===== src/rtl/mux16_rr_arbiter_pkg.sv =====
// Shared sizes and state encoding for the mux16 round-robin arbiter.
package mux16_rr_arbiter_pkg;
   localparam int N_CH  = 16;
   localparam int SEL_W = 4;

   typedef enum logic [1:0] {
      ST_IDLE = 2'd0,
      ST_BUSY = 2'd1,
      ST_GAP  = 2'd2
   } state_e;
endpackage


===== src/rtl/mux16_rr_arbiter_if.sv =====
// Requester bank <-> arbiter bundle: requests, data bits, grant and mux output.
interface mux16_rr_arbiter_if;
   import mux16_rr_arbiter_pkg::*;

   logic [N_CH-1:0]  req;
   logic [N_CH-1:0]  din;
   logic [N_CH-1:0]  gnt;
   logic             gnt_valid;
   logic [SEL_W-1:0] sel;
   logic             dout;
   logic             timeout;

   modport master (
      output req, din,
      input  gnt, gnt_valid, sel, dout, timeout
   );

   modport slave (
      input  req, din,
      output gnt, gnt_valid, sel, dout, timeout
   );
endinterface


===== src/rtl/mux16_rr_arbiter_mux.sv =====
// Plain combinational 16:1 bit selector feeding the dout register.
module mux_16x1
   import mux16_rr_arbiter_pkg::*;
(
   input  logic [N_CH-1:0]  din_i,
   input  logic [SEL_W-1:0] sel_i,
   output logic             dout_o
);
   assign dout_o = din_i[sel_i];
endmodule


===== src/rtl/mux16_rr_arbiter.sv =====
// Round-robin arbiter driving the select of a 16:1 bit mux.
module mux16_rr_arbiter
   import mux16_rr_arbiter_pkg::*;
#(
   parameter int MAX_HOLD = 8,
   parameter int CNT_W    = 8
) (
   input logic                clk_i,
   input logic                rst_i,
   mux16_rr_arbiter_if.slave  arb_io
);
   localparam bit HOLD_EN = (MAX_HOLD != 0);
   localparam logic [CNT_W-1:0] HOLD_LAST =
      CNT_W'((MAX_HOLD > 0) ? MAX_HOLD - 1 : 0);

   state_e           state_q, state_d;
   logic [SEL_W-1:0] ptr_q, ptr_d;
   logic [SEL_W-1:0] sel_q, sel_d;
   logic [CNT_W-1:0] cnt_q, cnt_d;
   logic [N_CH-1:0]  gnt_q, gnt_d;
   logic             gv_q, gv_d;
   logic             dout_q, dout_d;
   logic             to_q, to_d;
   logic [SEL_W:0]   pick;
   logic             mux_bit;
   logic             hold_last;

   // Rotate so ptr sits at bit 0, take lowest set bit, rotate back.
   function automatic logic [SEL_W:0] rr_pick(
      input logic [N_CH-1:0]  r,
      input logic [SEL_W-1:0] p
   );
      logic [N_CH-1:0] rot;
      logic [SEL_W:0]  res;
      rot = N_CH'({r, r} >> p);
      res = '0;
      for (int i = N_CH - 1; i >= 0; i--) begin
         if (rot[i]) res = {1'b1, SEL_W'(i) + p};
      end
      return res;
   endfunction

   mux_16x1 u_mux (
      .din_i  (arb_io.din),
      .sel_i  (sel_q),
      .dout_o (mux_bit)
   );

   assign hold_last = HOLD_EN && (cnt_q == HOLD_LAST);

   always_comb begin
      state_d = state_q;
      ptr_d   = ptr_q;
      sel_d   = sel_q;
      cnt_d   = cnt_q;
      gnt_d   = gnt_q;
      gv_d    = gv_q;
      dout_d  = dout_q;
      to_d    = 1'b0;
      pick    = rr_pick(arb_io.req, ptr_q);
      unique case (state_q)
         ST_IDLE: begin
            if (pick[SEL_W]) begin
               state_d = ST_BUSY;
               sel_d   = pick[SEL_W-1:0];
               ptr_d   = pick[SEL_W-1:0] + 1'b1;
               gnt_d   = N_CH'(1) << pick[SEL_W-1:0];
               gv_d    = 1'b1;
               cnt_d   = '0;
               dout_d  = 1'b0;
            end
         end
         ST_BUSY: begin
            if (!arb_io.req[sel_q] || hold_last) begin
               // Release beats timeout: pulse only if still requesting.
               state_d = ST_GAP;
               gnt_d   = '0;
               gv_d    = 1'b0;
               dout_d  = 1'b0;
               to_d    = arb_io.req[sel_q];
            end else begin
               dout_d = mux_bit;
               if (cnt_q != '1) cnt_d = cnt_q + 1'b1;
            end
         end
         ST_GAP: state_d = ST_IDLE;
         default: state_d = ST_IDLE;
      endcase
   end

   always_ff @(posedge clk_i) begin
      if (rst_i) begin
         state_q <= ST_IDLE;
         ptr_q   <= '0;
         sel_q   <= '0;
         cnt_q   <= '0;
         gnt_q   <= '0;
         gv_q    <= 1'b0;
         dout_q  <= 1'b0;
         to_q    <= 1'b0;
      end else begin
         state_q <= state_d;
         ptr_q   <= ptr_d;
         sel_q   <= sel_d;
         cnt_q   <= cnt_d;
         gnt_q   <= gnt_d;
         gv_q    <= gv_d;
         dout_q  <= dout_d;
         to_q    <= to_d;
      end
   end

   assign arb_io.gnt       = gnt_q;
   assign arb_io.gnt_valid = gv_q;
   assign arb_io.sel       = sel_q;
   assign arb_io.dout      = dout_q;
   assign arb_io.timeout   = to_q;
endmodule


===== src/flat_wrapper.sv =====
// flat-port wrapper written by rule: the top's interface ports become plain ports
module mux16_rr_arbiter_flat import mux16_rr_arbiter_pkg::*;
#(
   parameter int MAX_HOLD = 8,
   parameter int CNT_W    = 8
)
  (clk_i, rst_i, arb_io_req, arb_io_din, arb_io_gnt, arb_io_gnt_valid, arb_io_sel, arb_io_dout, arb_io_timeout);
  mux16_rr_arbiter_if arb_io_i ();
  input logic clk_i;
  input logic rst_i;
  input wire logic [$bits(arb_io_i.req)-1:0] arb_io_req;
  input wire logic [$bits(arb_io_i.din)-1:0] arb_io_din;
  output wire logic [$bits(arb_io_i.gnt)-1:0] arb_io_gnt;
  output wire logic [$bits(arb_io_i.gnt_valid)-1:0] arb_io_gnt_valid;
  output wire logic [$bits(arb_io_i.sel)-1:0] arb_io_sel;
  output wire logic [$bits(arb_io_i.dout)-1:0] arb_io_dout;
  output wire logic [$bits(arb_io_i.timeout)-1:0] arb_io_timeout;
  assign arb_io_i.req = arb_io_req;
  assign arb_io_i.din = arb_io_din;
  assign arb_io_gnt = arb_io_i.gnt;
  assign arb_io_gnt_valid = arb_io_i.gnt_valid;
  assign arb_io_sel = arb_io_i.sel;
  assign arb_io_dout = arb_io_i.dout;
  assign arb_io_timeout = arb_io_i.timeout;
  mux16_rr_arbiter #(.MAX_HOLD(MAX_HOLD), .CNT_W(CNT_W)) u_core (.clk_i(clk_i), .rst_i(rst_i), .arb_io(arb_io_i));
endmodule

===== config.mk =====
export PLATFORM = ihp-sg13g2
export DESIGN_NAME = mux16_rr_arbiter_flat
export DESIGN_NICKNAME = d
export VERILOG_FILES = /design/src/rtl/mux16_rr_arbiter_pkg.sv /design/src/rtl/mux16_rr_arbiter_if.sv /design/src/rtl/mux16_rr_arbiter_mux.sv /design/src/rtl/mux16_rr_arbiter.sv /design/src/flat_wrapper.sv
export SDC_FILE = /design/constraint.sdc
export NUM_CORES = 1
export LEC_CHECK = 0
export ABC_CLOCK_PERIOD_IN_PS = 4860
export BUFFER_PORTS_ARGS = -buffer_cell sg13g2_buf_2
export CAP_MARGIN = 25
export CORE_MARGIN = 20
export CORE_UTILIZATION = 50
export CTS_CLUSTER_SIZE = 7
export DETAILED_ROUTE_END_ITERATION = 10
export GPL_TIMING_DRIVEN = 0
export PLACE_DENSITY = 0.68
export SKIP_LAST_GASP = 1
export SYNTH_ARGS = -nofsm -noshare
export SYNTH_HDL_FRONTEND = slang
export SYNTH_SLANG_ARGS = --single-unit

===== constraint.sdc =====
create_clock -name clk_i -period 4.86 [get_ports clk_i]
set_input_delay 0.729 -clock clk_i [delete_from_list [all_inputs] [get_ports clk_i]]
set_output_delay 0.729 -clock clk_i [all_outputs]
set_load 0.01 [all_outputs]

==> results of run 1 <==
[synth_stat cells, drive strengths merged (6+ instances only)]
| cell type | instances |
|---|---|
| a21o | 23 |
| a21oi | 45 |
| a221oi | 20 |
| a22oi | 19 |
| and2 | 17 |
| buf | 84 |
| dfrbpq | 37 |
| inv | 17 |
| mux2 | 49 |
| mux4 | 43 |
| nand2 | 40 |
| nand2b | 17 |
| nand3 | 15 |
| nand3b | 13 |
| nand4 | 11 |
| nor2 | 45 |
| nor2b | 18 |
| nor3 | 19 |
| o21ai | 51 |
| or2 | 9 |
| or3 | 14 |
| or4 | 6 |
[flip-flops by register name, summed over array words and instances, names as in the netlist]
signal                   count
u_core.state_q               2
u_core.ptr_q                 4
u_core.arb_io.dout           1
u_core.arb_io.gnt           16
u_core.cnt_q                 8
u_core.arb_io.sel            4
u_core.arb_io.timeout        1
u_core.arb_io.gnt_valid      1
[where the power goes]
part	internal (µW)	switching, µW
Combinational	825	924
Clock	137	82.5
Sequential	495	21.3
Total	1460	1030
[cells by family (layout without fill, tap and decap cells)]
kind of cell	after synthesis	count (layout)	synth area share, %
AND/OR/NAND/NOR	237	237	22.70
AO/OA/AOI/OAI	158	158	16.88
buffers and inverters	101	212	15.67
multiplexers	92	92	25.71
flip-flops	37	37	18.38
XOR/XNOR	4	4	0.5886
other	1	37	0.07358
[per-layer routing]
layer | part of all wire, % | track usage (%) | wire [µm] | vias to the layer above
Metal4 | 7.9 | 0.6173 | 2091 | 22
Metal5 | 0.90 | 0.09579 | 239 | -
Metal2 | 47 | 26.47 | 12380 | 2677
Metal1 | - | - | - | 2647
Metal3 | 45 | 17.20 | 11890 | 356
[critical path, cell delays in order, from the launching register on]
cell      delay [ns]
dfrbpq_1        0.21
buf_16          0.10
buf_1           0.34
buf_16          0.17
buf_1           0.29
buf_16          0.16
buf_1           0.22
buf_8           0.14
buf_1           0.20
buf_4           0.17
buf_1           0.22
buf_1           0.16
buf_1           0.19
a221oi_1        0.13
o21ai_1         0.23
and4_1          0.24
or3_1           0.11
buf_2           0.11
nand3_1         0.09
o21ai_1         0.10
[worst max path at each step]
stage | cells after the start | start | slack, ns | to
after global placement | 14 | arb_io_req[14] | 1.92 | u_core.ptr_q[1]
after detailed placement | 18 | u_core.ptr_q[1] | 1.20 | u_core.arb_io.gnt[13]
after floorplan | 14 | arb_io_req[8] | 2.46 | u_core.arb_io.gnt[10]
after CTS | 19 | u_core.ptr_q[1] | 1.16 | u_core.ptr_q[1]
final | 19 | u_core.ptr_q[1] | 1.11 | u_core.ptr_q[1]
after global routing | 19 | u_core.ptr_q[1] | 0.93 | u_core.ptr_q[1]
[final cells by class]
cell class,count,area [µm²]
fillers,1034,7923
multi-input cells,491,6499
flip-flops and latches,37,1813
plain buffers,84,1441
repair buffers,99,794.7
tie cells,37,268.5
clock buffers,9,212.3
inverters,17,105.2
clock inverters,3,16.33
[stage by stage]
stage | std cells | total power (µW)
2_1_floorplan | 666 | 1792
3_3_place_gp | 708 | 2146
3_5_place_dp | 765 | 2223
4_1_cts | 777 | 2452
5_1_grt | 777 | 2619
6_report | 777 | 2486
==> report_table.html, run 1 <==
<table>
<tr><th>Metric</th><th>Value</th></tr>
<tr><th colspan="2">Die</th></tr>
<tr><td>Number of well taps</td><td>0</td></tr>
<tr><td>IO Pins</td><td>57</td></tr>
<tr><td>Effective utilization at floorplan</td><td>51.72%</td></tr>
<tr><td>Die boundary width</td><td>180.5 µm</td></tr>
<tr><td>Count of standard-cell rows</td><td>36</td></tr>
<tr><td>Die Outline Area</td><td>32570 µm²</td></tr>
<tr><td>Die Height</td><td>180.5 µm</td></tr>
<tr><td>Core footprint</td><td>19070 µm²</td></tr>
<tr><th colspan="2">Synth</th></tr>
<tr><td>Number of instances in the synthesized netlist</td><td>630</td></tr>
<tr><td>Sequential fraction of the synthesis area</td><td>18.38%</td></tr>
<tr><td>Area leader, netlist</td><td>dfrbpq_1</td></tr>
<tr><td>Distinct cell type count after synthesis</td><td>41</td></tr>
<tr><td>Area share of the largest cell type after synthesis</td><td>18.38%</td></tr>
<tr><td>Cell Area, Synth</td><td>9865 µm²</td></tr>
<tr><td>Yosys warning total</td><td>1</td></tr>
<tr><td>Register bit count reported by yosys</td><td>37</td></tr>
<tr><td>Leading cell types by total area after synthesis</td><td>dfrbpq_1 18%, mux4_1 17%, mux2_1 8.1%</td></tr>
<tr><td>Post-synth top flop</td><td>dfrbpq_1</td></tr>
<tr><td>Average size of a mapped cell</td><td>15.66 µm²</td></tr>
<tr><th colspan="2">Drt</th></tr>
<tr><td>Antenna violation net count after detailed routing</td><td>0</td></tr>
<tr><td>1st-pass router iterations</td><td>5</td></tr>
<tr><td>Average wire per standard cell</td><td>34.23 µm</td></tr>
<tr><td>Final Routed Wirelength</td><td>26600 µm</td></tr>
<tr><td>Number of remaining DRC errors</td><td>0</td></tr>
<tr><td>Initial detailed-routing violation count</td><td>567</td></tr>
<tr><td>Number of vias after detailed routing</td><td>5702</td></tr>
<tr><td>Via-per-instance ratio</td><td>7.338</td></tr>
<tr><th colspan="2">Worst hold path</th></tr>
<tr><td>Worst min-delay path startpoint</td><td>u_core.arb_io.gnt[0]</td></tr>
<tr><td>Worst Hold Path EP</td><td>u_core.arb_io.gnt[0]</td></tr>
<tr><td>Type of the most critical hold path</td><td>reg2reg</td></tr>
<tr><td>Hold-critical path depth</td><td>2</td></tr>
<tr><th colspan="2">STA</th></tr>
<tr><td>Number of max-fanout violations in the final report</td><td>0</td></tr>
<tr><td>Final setup slack of the worst path</td><td>1.113 ns</td></tr>
<tr><td>RSZ-0062 raised after global routing</td><td>false</td></tr>
<tr><td>Min Clock Period, post-route</td><td>3.747 ns</td></tr>
<tr><td>Final clock period utilization by the worst path</td><td>77.10%</td></tr>
<tr><td>Worst-Margin Slew</td><td>0.4230 ns</td></tr>
<tr><td>Worst clock skew on the final layout</td><td>0.003001 ns</td></tr>
<tr><td>Achievable clock frequency</td><td>266.9 MHz</td></tr>
<tr><td>Hold violation count in the final report</td><td>0</td></tr>
<tr><td>Total count of max-transition violations in the final report</td><td>0</td></tr>
<tr><td>Max_slew headroom</td><td>83.13%</td></tr>
<tr><td>Setup Viol. Count Final</td><td>0</td></tr>
<tr><td>Worst hold slack after final layout</td><td>0.2808 ns</td></tr>
<tr><td>Setup TNS</td><td>0 ns</td></tr>
<tr><th colspan="2">Worst setup path</th></tr>
<tr><td>Critical Path RT</td><td>4.88 ns</td></tr>
<tr><td>Critical path endpoint category</td><td>flop</td></tr>
<tr><td>CP Launch Type</td><td>flop</td></tr>
<tr><td>Startpoint of the lowest-slack register-to-register path</td><td>u_core.ptr_q[1]</td></tr>
<tr><td>Worst Reg-to-Reg Cells</td><td>19</td></tr>
<tr><td>Signal arrival time at the worst endpoint</td><td>3.76 ns</td></tr>
<tr><td>Worst r2r dst</td><td>u_core.ptr_q[1]</td></tr>
<tr><td>Worst setup path class</td><td>reg2reg</td></tr>
<tr><td>Maximum net fanout on the critical path</td><td>8</td></tr>
<tr><td>Worst setup slack for register-to-register paths</td><td>1.11 ns</td></tr>
<tr><th colspan="2">Outcome</th></tr>
<tr><td>Result of the run</td><td>finished clean</td></tr>
<tr><th colspan="2">Cells and area</th></tr>
<tr><td>Fraction of layout cells with a size suffix above 1</td><td>17.50%</td></tr>
<tr><td>Most common cell after layout, fill and taps aside</td><td>buf_1</td></tr>
<tr><td>Fin nets</td><td>810</td></tr>
<tr><td>Post-route standard cell area excluding fillers</td><td>11150 µm²</td></tr>
<tr><td>Area grow syn2layout</td><td>13.02%</td></tr>
<tr><td># diodes</td><td>0</td></tr>
<tr><td>Most frequent cells in the layout</td><td>76 x buf_1, 64 x buf_2, 51 x o21ai_1</td></tr>
<tr><td>Post-layout util</td><td>58.46%</td></tr>
<tr><th colspan="2">Job</th></tr>
<tr><td>Max capacitance violation total</td><td>0</td></tr>
<tr><th colspan="2">Global routing</th></tr>
<tr><td>First-pass GRT wire length</td><td>40610 µm</td></tr>
<tr><td>Vias in the first global route</td><td>5662</td></tr>
<tr><td>Antenna violations before repair</td><td>0</td></tr>
<tr><td>Global-route usage over all layers</td><td>10.82%</td></tr>
<tr><td>Pin count of the biggest net entering global routing</td><td>9</td></tr>
<tr><td>Global route overflow</td><td>0</td></tr>
<tr><th colspan="2">Clock network</th></tr>
<tr><td>CTS Buffer Depth</td><td>2</td></tr>
<tr><td>Setup repair bufs after CTS</td><td>0</td></tr>
<tr><td>PostCTS Resize Cnt</td><td>0</td></tr>
<tr><td>Level count of the clock H-tree</td><td>3</td></tr>
<tr><td>CTS tree</td><td>done</td></tr>
<tr><td>CTS Sinks</td><td>37</td></tr>
<tr><td>Hold-fix buffers, CTS</td><td>0</td></tr>
<tr><td>Number of buffers inserted during clock tree synthesis</td><td>9</td></tr>
<tr><td>Clock latency on the worst-skew pair</td><td>0.17 ns</td></tr>
<tr><td>Root buffer cell</td><td>buf_8</td></tr>
<tr><td>Clock transition at the register clock pins on the worst setup and hold paths after CTS</td><td>0.03 ns</td></tr>
<tr><th colspan="2">Placement</th></tr>
<tr><td>HPWL after DPL</td><td>21630 µm</td></tr>
<tr><td>Placer congestion estimate</td><td>0.5783</td></tr>
<tr><td>Area of placed instances</td><td>10920 µm²</td></tr>
<tr><td>Worst setup slack before clock tree synthesis</td><td>1.195 ns</td></tr>
<tr><td>Port bufs</td><td>42</td></tr>
<tr><th colspan="2">Power and ir drop</th></tr>
<tr><td>Largest vdd supply drop</td><td>5.423 mV</td></tr>
<tr><td>Standby leakage power</td><td>0.5732 µW</td></tr>
<tr><td>Power density cells</td><td>223.0 nW/µm²</td></tr>
</table>
Note: power is estimated with default switching activity, not from simulation.
==> run 2: changes to the inputs <==
--- a/config.mk
+++ b/config.mk
@@ -5,7 +5,7 @@
 export SDC_FILE = /design/constraint.sdc
 export NUM_CORES = 1
 export LEC_CHECK = 0
-export ABC_CLOCK_PERIOD_IN_PS = 4860
+export ABC_CLOCK_PERIOD_IN_PS = 3700
 export BUFFER_PORTS_ARGS = -buffer_cell sg13g2_buf_2
 export CAP_MARGIN = 25
 export CORE_MARGIN = 20
==> constraint.sdc (replaced) <==
create_clock -name clk_i -period 3.7 [get_ports clk_i]
set_input_delay 0.555 -clock clk_i [delete_from_list [all_inputs] [get_ports clk_i]]
set_output_delay 0.555 -clock clk_i [all_outputs]
set_load 0.01 [all_outputs]
==> report_table.html, run 2 (synthesis gave the netlist of run 1 again) <==
<table>
<tr><th>Metric</th><th>Value</th></tr>
<tr><th colspan="2">Outcome</th></tr>
<tr><td>Result of the run</td><td>finished clean</td></tr>
<tr><th colspan="2">Drt</th></tr>
<tr><td>Routed length on Metal3</td><td>11950 µm</td></tr>
<tr><td>Average wire per standard cell</td><td>34.27 µm</td></tr>
<tr><td>Final Routed Wirelength</td><td>26630 µm</td></tr>
<tr><td>Initial detailed-routing violation count</td><td>556</td></tr>
<tr><td>Sum of routed wire segments on Metal2</td><td>12470 µm</td></tr>
<tr><td>Via-per-instance ratio</td><td>7.337</td></tr>
<tr><td>1st-pass router iterations</td><td>5</td></tr>
<tr><td>Wire length on Metal4</td><td>2062 µm</td></tr>
<tr><td>Number of vias after detailed routing</td><td>5701</td></tr>
<tr><td>Antenna violation net count after detailed routing</td><td>0</td></tr>
<tr><td>Number of remaining DRC errors</td><td>0</td></tr>
<tr><th colspan="2">Worst hold path</th></tr>
<tr><td>Worst min-delay path startpoint</td><td>u_core.arb_io.gnt[0]</td></tr>
<tr><td>Hold-critical path depth</td><td>2</td></tr>
<tr><td>Worst Hold Path EP</td><td>u_core.arb_io.gnt[0]</td></tr>
<tr><td>Type of the most critical hold path</td><td>reg2reg</td></tr>
<tr><th colspan="2">Worst setup path</th></tr>
<tr><td>Worst Reg-to-Reg Cells</td><td>19</td></tr>
<tr><td>CP Launch Type</td><td>flop</td></tr>
<tr><td>Startpoint of the lowest-slack register-to-register path</td><td>u_core.ptr_q[0]</td></tr>
<tr><td>Worst setup path class</td><td>reg2reg</td></tr>
<tr><td>Worst r2r dst</td><td>u_core.arb_io.gnt[10]</td></tr>
<tr><td>Worst setup slack for register-to-register paths</td><td>0.27 ns</td></tr>
<tr><td>Critical path endpoint category</td><td>flop</td></tr>
<tr><td>Critical Path RT</td><td>3.73 ns</td></tr>
<tr><td>Maximum net fanout on the critical path</td><td>8</td></tr>
<tr><td>Signal arrival time at the worst endpoint</td><td>3.46 ns</td></tr>
<tr><th colspan="2">STA</th></tr>
<tr><td>Worst-Margin Slew</td><td>0.3532 ns</td></tr>
<tr><td>Achievable clock frequency</td><td>291.2 MHz</td></tr>
<tr><td>Final clock period utilization by the worst path</td><td>92.80%</td></tr>
<tr><td>Worst clock skew on the final layout</td><td>0.003031 ns</td></tr>
<tr><td>RSZ-0062 raised after global routing</td><td>false</td></tr>
<tr><td>Max_slew headroom</td><td>85.91%</td></tr>
<tr><td>Final setup slack of the worst path</td><td>0.2664 ns</td></tr>
<tr><td>Min Clock Period, post-route</td><td>3.434 ns</td></tr>
<tr><td>Number of max-fanout violations in the final report</td><td>0</td></tr>
<tr><td>Total count of max-transition violations in the final report</td><td>0</td></tr>
<tr><td>Setup Viol. Count Final</td><td>0</td></tr>
<tr><td>Setup TNS</td><td>0 ns</td></tr>
<tr><td>Hold violation count in the final report</td><td>0</td></tr>
<tr><th colspan="2">Die</th></tr>
<tr><td>Number of well taps</td><td>0</td></tr>
<tr><td>Die Outline Area</td><td>32570 µm²</td></tr>
<tr><td>Core footprint</td><td>19070 µm²</td></tr>
<tr><td>Effective utilization at floorplan</td><td>51.72%</td></tr>
<tr><td>IO Pins</td><td>57</td></tr>
<tr><td>Count of standard-cell rows</td><td>36</td></tr>
<tr><td>Die boundary width</td><td>180.5 µm</td></tr>
<tr><td>Die Height</td><td>180.5 µm</td></tr>
<tr><th colspan="2">Cells and area</th></tr>
<tr><td>Count of placed standard cells in the final layout, fillers left out</td><td>777</td></tr>
<tr><td>Sequential cell area</td><td>1813 µm²</td></tr>
<tr><td>Most frequent cells in the layout</td><td>74 x buf_1, 66 x buf_2, 51 x o21ai_1</td></tr>
<tr><td>Post-route standard cell area excluding fillers</td><td>11150 µm²</td></tr>
<tr><td>Number of flip-flops under the largest register name</td><td>16</td></tr>
<tr><td>Most common cell after layout, fill and taps aside</td><td>buf_1</td></tr>
<tr><td>Area grow syn2layout</td><td>13.06%</td></tr>
<tr><td>Fraction of layout cells with a size suffix above 1</td><td>17.76%</td></tr>
<tr><td>Number of fill cells in the layout</td><td>1035</td></tr>
<tr><td># diodes</td><td>0</td></tr>
<tr><td>Area taken by multi-input logic gates</td><td>6499 µm²</td></tr>
<tr><td>Fin nets</td><td>810</td></tr>
<tr><th colspan="2">Clock network</th></tr>
<tr><td>CTS tree</td><td>done</td></tr>
<tr><td>Hold-fix buffers, CTS</td><td>0</td></tr>
<tr><td>Level count of the clock H-tree</td><td>3</td></tr>
<tr><td>Clock transition at the register clock pins on the worst setup and hold paths after CTS</td><td>0.03 ns</td></tr>
<tr><td>Number of buffers inserted during clock tree synthesis</td><td>9</td></tr>
<tr><td>Clock latency on the worst-skew pair</td><td>0.17 ns</td></tr>
<tr><td>CTS Sinks</td><td>37</td></tr>
<tr><td>Root buffer cell</td><td>buf_8</td></tr>
<tr><td>CTS Buffer Depth</td><td>2</td></tr>
<tr><th colspan="2">Global routing</th></tr>
<tr><td>Vias in the first global route</td><td>5664</td></tr>
<tr><td>Global route overflow</td><td>0</td></tr>
<tr><td>Pin count of the biggest net entering global routing</td><td>9</td></tr>
<tr><td>First-pass GRT wire length</td><td>40640 µm</td></tr>
<tr><td>Global-route usage over all layers</td><td>10.82%</td></tr>
<tr><td>Antenna violations before repair</td><td>0</td></tr>
<tr><th colspan="2">Placement</th></tr>
<tr><td>Port bufs</td><td>42</td></tr>
<tr><td>Placer congestion estimate</td><td>0.5783</td></tr>
<tr><td>Worst setup slack before clock tree synthesis</td><td>0.03510 ns</td></tr>
<tr><td>HPWL after DPL</td><td>21630 µm</td></tr>
<tr><td>Instance count after placement with tap cells included</td><td>765</td></tr>
<tr><td>Area of placed instances</td><td>10920 µm²</td></tr>
<tr><th colspan="2">Power and ir drop</th></tr>
<tr><td>Standby leakage power</td><td>0.5730 µW</td></tr>
<tr><td>Largest vdd supply drop</td><td>7.074 mV</td></tr>
<tr><td>Power density cells</td><td>292.9 nW/µm²</td></tr>
<tr><th colspan="2">Job</th></tr>
<tr><td>Max capacitance violation total</td><td>0</td></tr>
</table>
==> run 2: how the worst max path moves through the flow <==
stage,start,to,depth (start not counted)
final,u_core.ptr_q[0],u_core.arb_io.gnt[10],19
after global routing,u_core.ptr_q[1],u_core.ptr_q[1],19
after CTS,u_core.ptr_q[1],u_core.ptr_q[1],19
after detailed placement,u_core.ptr_q[1],u_core.arb_io.gnt[13],18
after global placement,arb_io_req[14],u_core.ptr_q[1],14
after floorplan,arb_io_req[8],u_core.arb_io.gnt[10],14
==> run 2: repair_timing <==
action,CTS,global route
setup buffers,0,0
setup endpoints to repair,1,6
gates resized for setup,1,1
gates cloned,0,0
pin swaps,0,0
==> run 2: cell type report <==
class	count	share of cell area, %
plain buffers	84	12.92
multi-input cells	491	58.27
repair buffers	99	7.158
clock buffers	9	1.903
tie cells	37	2.408
flip-flops and latches	37	16.25
clock inverters	3	0.1464
inverters	17	0.9435
==> run 2: power breakdown <==
group / internal [µW] / switching, µW
clock network: 181 / 108
registers: 651 / 28.1
logic: 1080 / 1220
==> run 2: critical path, cell delays in order (launching register included) <==
cell      delay (ns)
dfrbpq_1        0.21
buf_16          0.09
buf_1           0.28
buf_4           0.21
buf_1           0.24
buf_4           0.18
buf_1           0.19
buf_2           0.15
buf_1           0.23
buf_2           0.15
buf_1           0.21
a21oi_1         0.11
a21oi_1         0.11
nand2b_1        0.09
a221oi_1        0.06
o21ai_1         0.29
nand3_1         0.16
or2_1           0.14
buf_4           0.09
o21ai_1         0.09
==> run 2: per-stage QoR <==
step	utilization (%)	hold WS, ns	total power (µW)
finish	58.48	0.2808	3266
global route	58.48	0.3009	3439
CTS	58.47	0.2826	3220
detailed placement	57.26	0.2748	2920
global placement	55.09	0.2730	2819
floorplan	-	0.2873	2354
==> run 2: layer usage <==
layer / part of all wire, % / global-route usage (%)
Metal2: 47 / 26.47
Metal3: 45 / 17.23
Metal4: 7.7 / 0.6173
Metal5: 0.51 / 0.09579
==> run 3: changes to the inputs <==
--- a/config.mk
+++ b/config.mk
@@ -13,7 +13,7 @@
 export CTS_CLUSTER_SIZE = 7
 export DETAILED_ROUTE_END_ITERATION = 10
 export GPL_TIMING_DRIVEN = 0
-export PLACE_DENSITY = 0.68
+export PLACE_DENSITY = 0.76
 export SKIP_LAST_GASP = 1
 export SYNTH_ARGS = -nofsm -noshare
 export SYNTH_HDL_FRONTEND = slang
==> report_table.html, run 3 (synthesis gave the netlist of run 1 again) <==
<table>
<tr><th>Metric</th><th>Value</th></tr>
<tr><th colspan="2">STA</th></tr>
<tr><td>Worst clock skew on the final layout</td><td>0.004282 ns</td></tr>
<tr><td>Achievable clock frequency</td><td>290.0 MHz</td></tr>
<tr><td>Hold violation count in the final report</td><td>0</td></tr>
<tr><td>Final clock period utilization by the worst path</td><td>93.18%</td></tr>
<tr><td>Worst-Margin Slew</td><td>0.3521 ns</td></tr>
<tr><td>Min Clock Period, post-route</td><td>3.448 ns</td></tr>
<tr><td>Setup Viol. Count Final</td><td>0</td></tr>
<tr><td>Number of max-fanout violations in the final report</td><td>0</td></tr>
<tr><td>Total count of max-transition violations in the final report</td><td>0</td></tr>
<tr><td>RSZ-0062 raised after global routing</td><td>false</td></tr>
<tr><td>Setup TNS</td><td>0 ns</td></tr>
<tr><td>Max_slew headroom</td><td>85.96%</td></tr>
<tr><th colspan="2">Die</th></tr>
<tr><td>Number of well taps</td><td>0</td></tr>
<tr><td>IO Pins</td><td>57</td></tr>
<tr><td>Die Outline Area</td><td>32570 µm²</td></tr>
<tr><td>Effective utilization at floorplan</td><td>51.72%</td></tr>
<tr><td>Die Height</td><td>180.5 µm</td></tr>
<tr><td>Die boundary width</td><td>180.5 µm</td></tr>
<tr><td>Count of standard-cell rows</td><td>36</td></tr>
<tr><td>Core footprint</td><td>19070 µm²</td></tr>
<tr><th colspan="2">Worst setup path</th></tr>
<tr><td>Worst setup path class</td><td>reg2reg</td></tr>
<tr><td>Maximum net fanout on the critical path</td><td>8</td></tr>
<tr><td>Critical Path RT</td><td>3.75 ns</td></tr>
<tr><td>Critical path, cell by cell</td><td>buf_16, buf_2, buf_16, buf_1, buf_16, buf_1, buf_8, buf_1, buf_4, buf_1, buf_1, buf_1, a221oi_1, o21ai_1, nand4_1, a21o_1, nor3_1, a21o_1</td></tr>
<tr><td>Worst Reg-to-Reg Cells</td><td>18</td></tr>
<tr><td>Cell family with most CP delay</td><td>buffers and inverters</td></tr>
<tr><td>Startpoint of the lowest-slack register-to-register path</td><td>u_core.ptr_q[1]</td></tr>
<tr><td>Signal arrival time at the worst endpoint</td><td>3.50 ns</td></tr>
<tr><td>Number of buffer and inverter instances along the worst setup path</td><td>12</td></tr>
<tr><td>Slowest cell on the critical path</td><td>buf_1</td></tr>
<tr><td>Critical path endpoint category</td><td>flop</td></tr>
<tr><td>Worst setup slack for register-to-register paths</td><td>0.25 ns</td></tr>
<tr><td>Largest incremental delay on the critical path</td><td>0.29 ns</td></tr>
<tr><td>Cell type with the highest occurrence count on the critical path</td><td>buf_1</td></tr>
<tr><td>CP Launch Type</td><td>flop</td></tr>
<tr><td>Worst r2r dst</td><td>u_core.arb_io.gnt[13]</td></tr>
<tr><th colspan="2">Global routing</th></tr>
<tr><td>Vias in the first global route</td><td>5592</td></tr>
<tr><td>Pin count of the biggest net entering global routing</td><td>9</td></tr>
<tr><td>Global route overflow</td><td>0</td></tr>
<tr><td>Global-route usage over all layers</td><td>10.42%</td></tr>
<tr><td>First-pass GRT wire length</td><td>39620 µm</td></tr>
<tr><td>Antenna violations before repair</td><td>0</td></tr>
<tr><th colspan="2">Cells and area</th></tr>
<tr><td>Most common cell after layout, fill and taps aside</td><td>buf_1</td></tr>
<tr><td>Fraction of layout cells with a size suffix above 1</td><td>17.63%</td></tr>
<tr><td>Post-layout util</td><td>58.47%</td></tr>
<tr><td># diodes</td><td>0</td></tr>
<tr><td>Area grow syn2layout</td><td>13.04%</td></tr>
<tr><td>Number of fill cells in the layout</td><td>1054</td></tr>
<tr><td>Number of flip-flops under the largest register name</td><td>16</td></tr>
<tr><td>Fin nets</td><td>810</td></tr>
<tr><td>Most frequent cells in the layout</td><td>75 x buf_1, 65 x buf_2, 51 x o21ai_1</td></tr>
<tr><th colspan="2">Clock network</th></tr>
<tr><td>Setup repair bufs after CTS</td><td>0</td></tr>
<tr><td>CTS Buffer Depth</td><td>2</td></tr>
<tr><td>Level count of the clock H-tree</td><td>3</td></tr>
<tr><td>CTS tree</td><td>done</td></tr>
<tr><td>Clock transition at the register clock pins on the worst setup and hold paths after CTS</td><td>0.03 ns</td></tr>
<tr><td>Clock latency on the worst-skew pair</td><td>0.17 ns</td></tr>
<tr><td>CTS Sinks</td><td>37</td></tr>
<tr><td>Root buffer cell</td><td>buf_8</td></tr>
<tr><td>Number of buffers inserted during clock tree synthesis</td><td>9</td></tr>
<tr><th colspan="2">Outcome</th></tr>
<tr><td>Result of the run</td><td>finished clean</td></tr>
<tr><th colspan="2">Drt</th></tr>
<tr><td>Number of remaining DRC errors</td><td>0</td></tr>
<tr><td>Via-per-instance ratio</td><td>7.492</td></tr>
<tr><td>Antenna violation net count after detailed routing</td><td>0</td></tr>
<tr><td>Average wire per standard cell</td><td>33.54 µm</td></tr>
<tr><td>Final Routed Wirelength</td><td>26060 µm</td></tr>
<tr><td>Initial detailed-routing violation count</td><td>576</td></tr>
<tr><td>1st-pass router iterations</td><td>5</td></tr>
<tr><td>Number of vias after detailed routing</td><td>5821</td></tr>
<tr><th colspan="2">Power and ir drop</th></tr>
<tr><td>Power density cells</td><td>292.0 nW/µm²</td></tr>
<tr><td>Standby leakage power</td><td>0.5682 µW</td></tr>
<tr><td>Largest vdd supply drop</td><td>7.339 mV</td></tr>
<tr><th colspan="2">Placement</th></tr>
<tr><td>Placer congestion estimate</td><td>0.5632</td></tr>
<tr><td>HPWL after DPL</td><td>21430 µm</td></tr>
<tr><td>Port bufs</td><td>42</td></tr>
<tr><th colspan="2">Worst hold path</th></tr>
<tr><td>Worst Hold Path EP</td><td>u_core.arb_io.gnt[5]</td></tr>
<tr><td>Type of the most critical hold path</td><td>reg2reg</td></tr>
<tr><td>Hold-critical path depth</td><td>2</td></tr>
<tr><td>Worst min-delay path startpoint</td><td>u_core.arb_io.gnt[5]</td></tr>
<tr><th colspan="2">Job</th></tr>
<tr><td>Max capacitance violation total</td><td>0</td></tr>
</table>
==> run 3: changes by cell type in the layout (fill, tap and decap cells not counted) <==
cell   previous run  this run
buf_1            74        75
buf_2            66        65
==> run 3: area by class of cell <==
type / instances / area (µm²) / share of cell area (%)
Multi-Input combinational cell: 491 / 6499 / 58.28
Sequential cell: 37 / 1813 / 16.25
Clock inverter: 3 / 16.33 / 0.1464
Timing Repair Buffer: 99 / 796.5 / 7.143
Inverter: 17 / 105.2 / 0.9437
Clock buffer: 9 / 212.3 / 1.904
Tie cell: 37 / 268.5 / 2.408
Buffer: 84 / 1441 / 12.92
==> run 3: what timing repair did <==
action / CTS / global route
resized for setup: 0 / 1
hold buffers: 0 / 0
setup endpoints to repair: 0 / 19
==> run 3: metrics by stage <==
| stage | setup WS (ns) | cell area, µm² | hold WS (ns) | instances | total power, µW |
|---|---|---|---|---|---|
| floorplan | 1.475 | 10130 | 0.2873 | 666 | 2354 |
| global placement | 1.007 | 10510 | 0.2724 | 708 | 2792 |
| detailed placement | 0.1233 | 10920 | 0.2763 | 765 | 2908 |
| CTS | 0.1007 | 11150 | 0.2834 | 777 | 3208 |
| global route | 0.05985 | 11150 | 0.3040 | 777 | 3420 |
| finish | 0.2522 | 11150 | 0.2831 | 777 | 3256 |
==> run 3: how the worst max path moves through the flow <==
stage	from	to	slack (ns)	cells past startpoint
finish	u_core.ptr_q[1]	u_core.arb_io.gnt[13]	0.25	18
global route	u_core.ptr_q[1]	u_core.arb_io.gnt[6]	0.06	20
CTS	u_core.ptr_q[1]	u_core.ptr_q[1]	0.10	19
detailed placement	u_core.ptr_q[1]	u_core.arb_io.gnt[13]	0.12	18
global placement	arb_io_req[14]	u_core.ptr_q[1]	1.01	14
floorplan	arb_io_req[8]	u_core.arb_io.gnt[10]	1.47	14
==> run 3: metal layers <==
layer,routed length [µm],global-route usage [%],up-vias
Metal4,3063,1.056,23
Metal3,11030,15.85,429
Metal1,-,-,2654
Metal5,225,0,-
Metal2,11750,26.12,2715
==> run 3: worst register-to-register path, stage by stage, from the launching register on <==
cell and delay, ns:
dfrbpq_1 0.21, buf_16 0.10, buf_2 0.20, buf_16 0.13, buf_1 0.29, buf_16 0.16, buf_1 0.19, buf_8 0.13
buf_1 0.17, buf_4 0.16, buf_1 0.22, buf_1 0.17, buf_1 0.20, a221oi_1 0.12, o21ai_1 0.21, nand4_1 0.22
a21o_1 0.21, nor3_1 0.13, a21o_1 0.10
==> run 3: power breakdown <==
group / internal (µW) / switching, µW / total, µW
sequential: 651 / 28.1 / 679
clock: 181 / 108 / 289
combinational: 1080 / 1210 / 2290
total: 1910 / 1340 / 3260
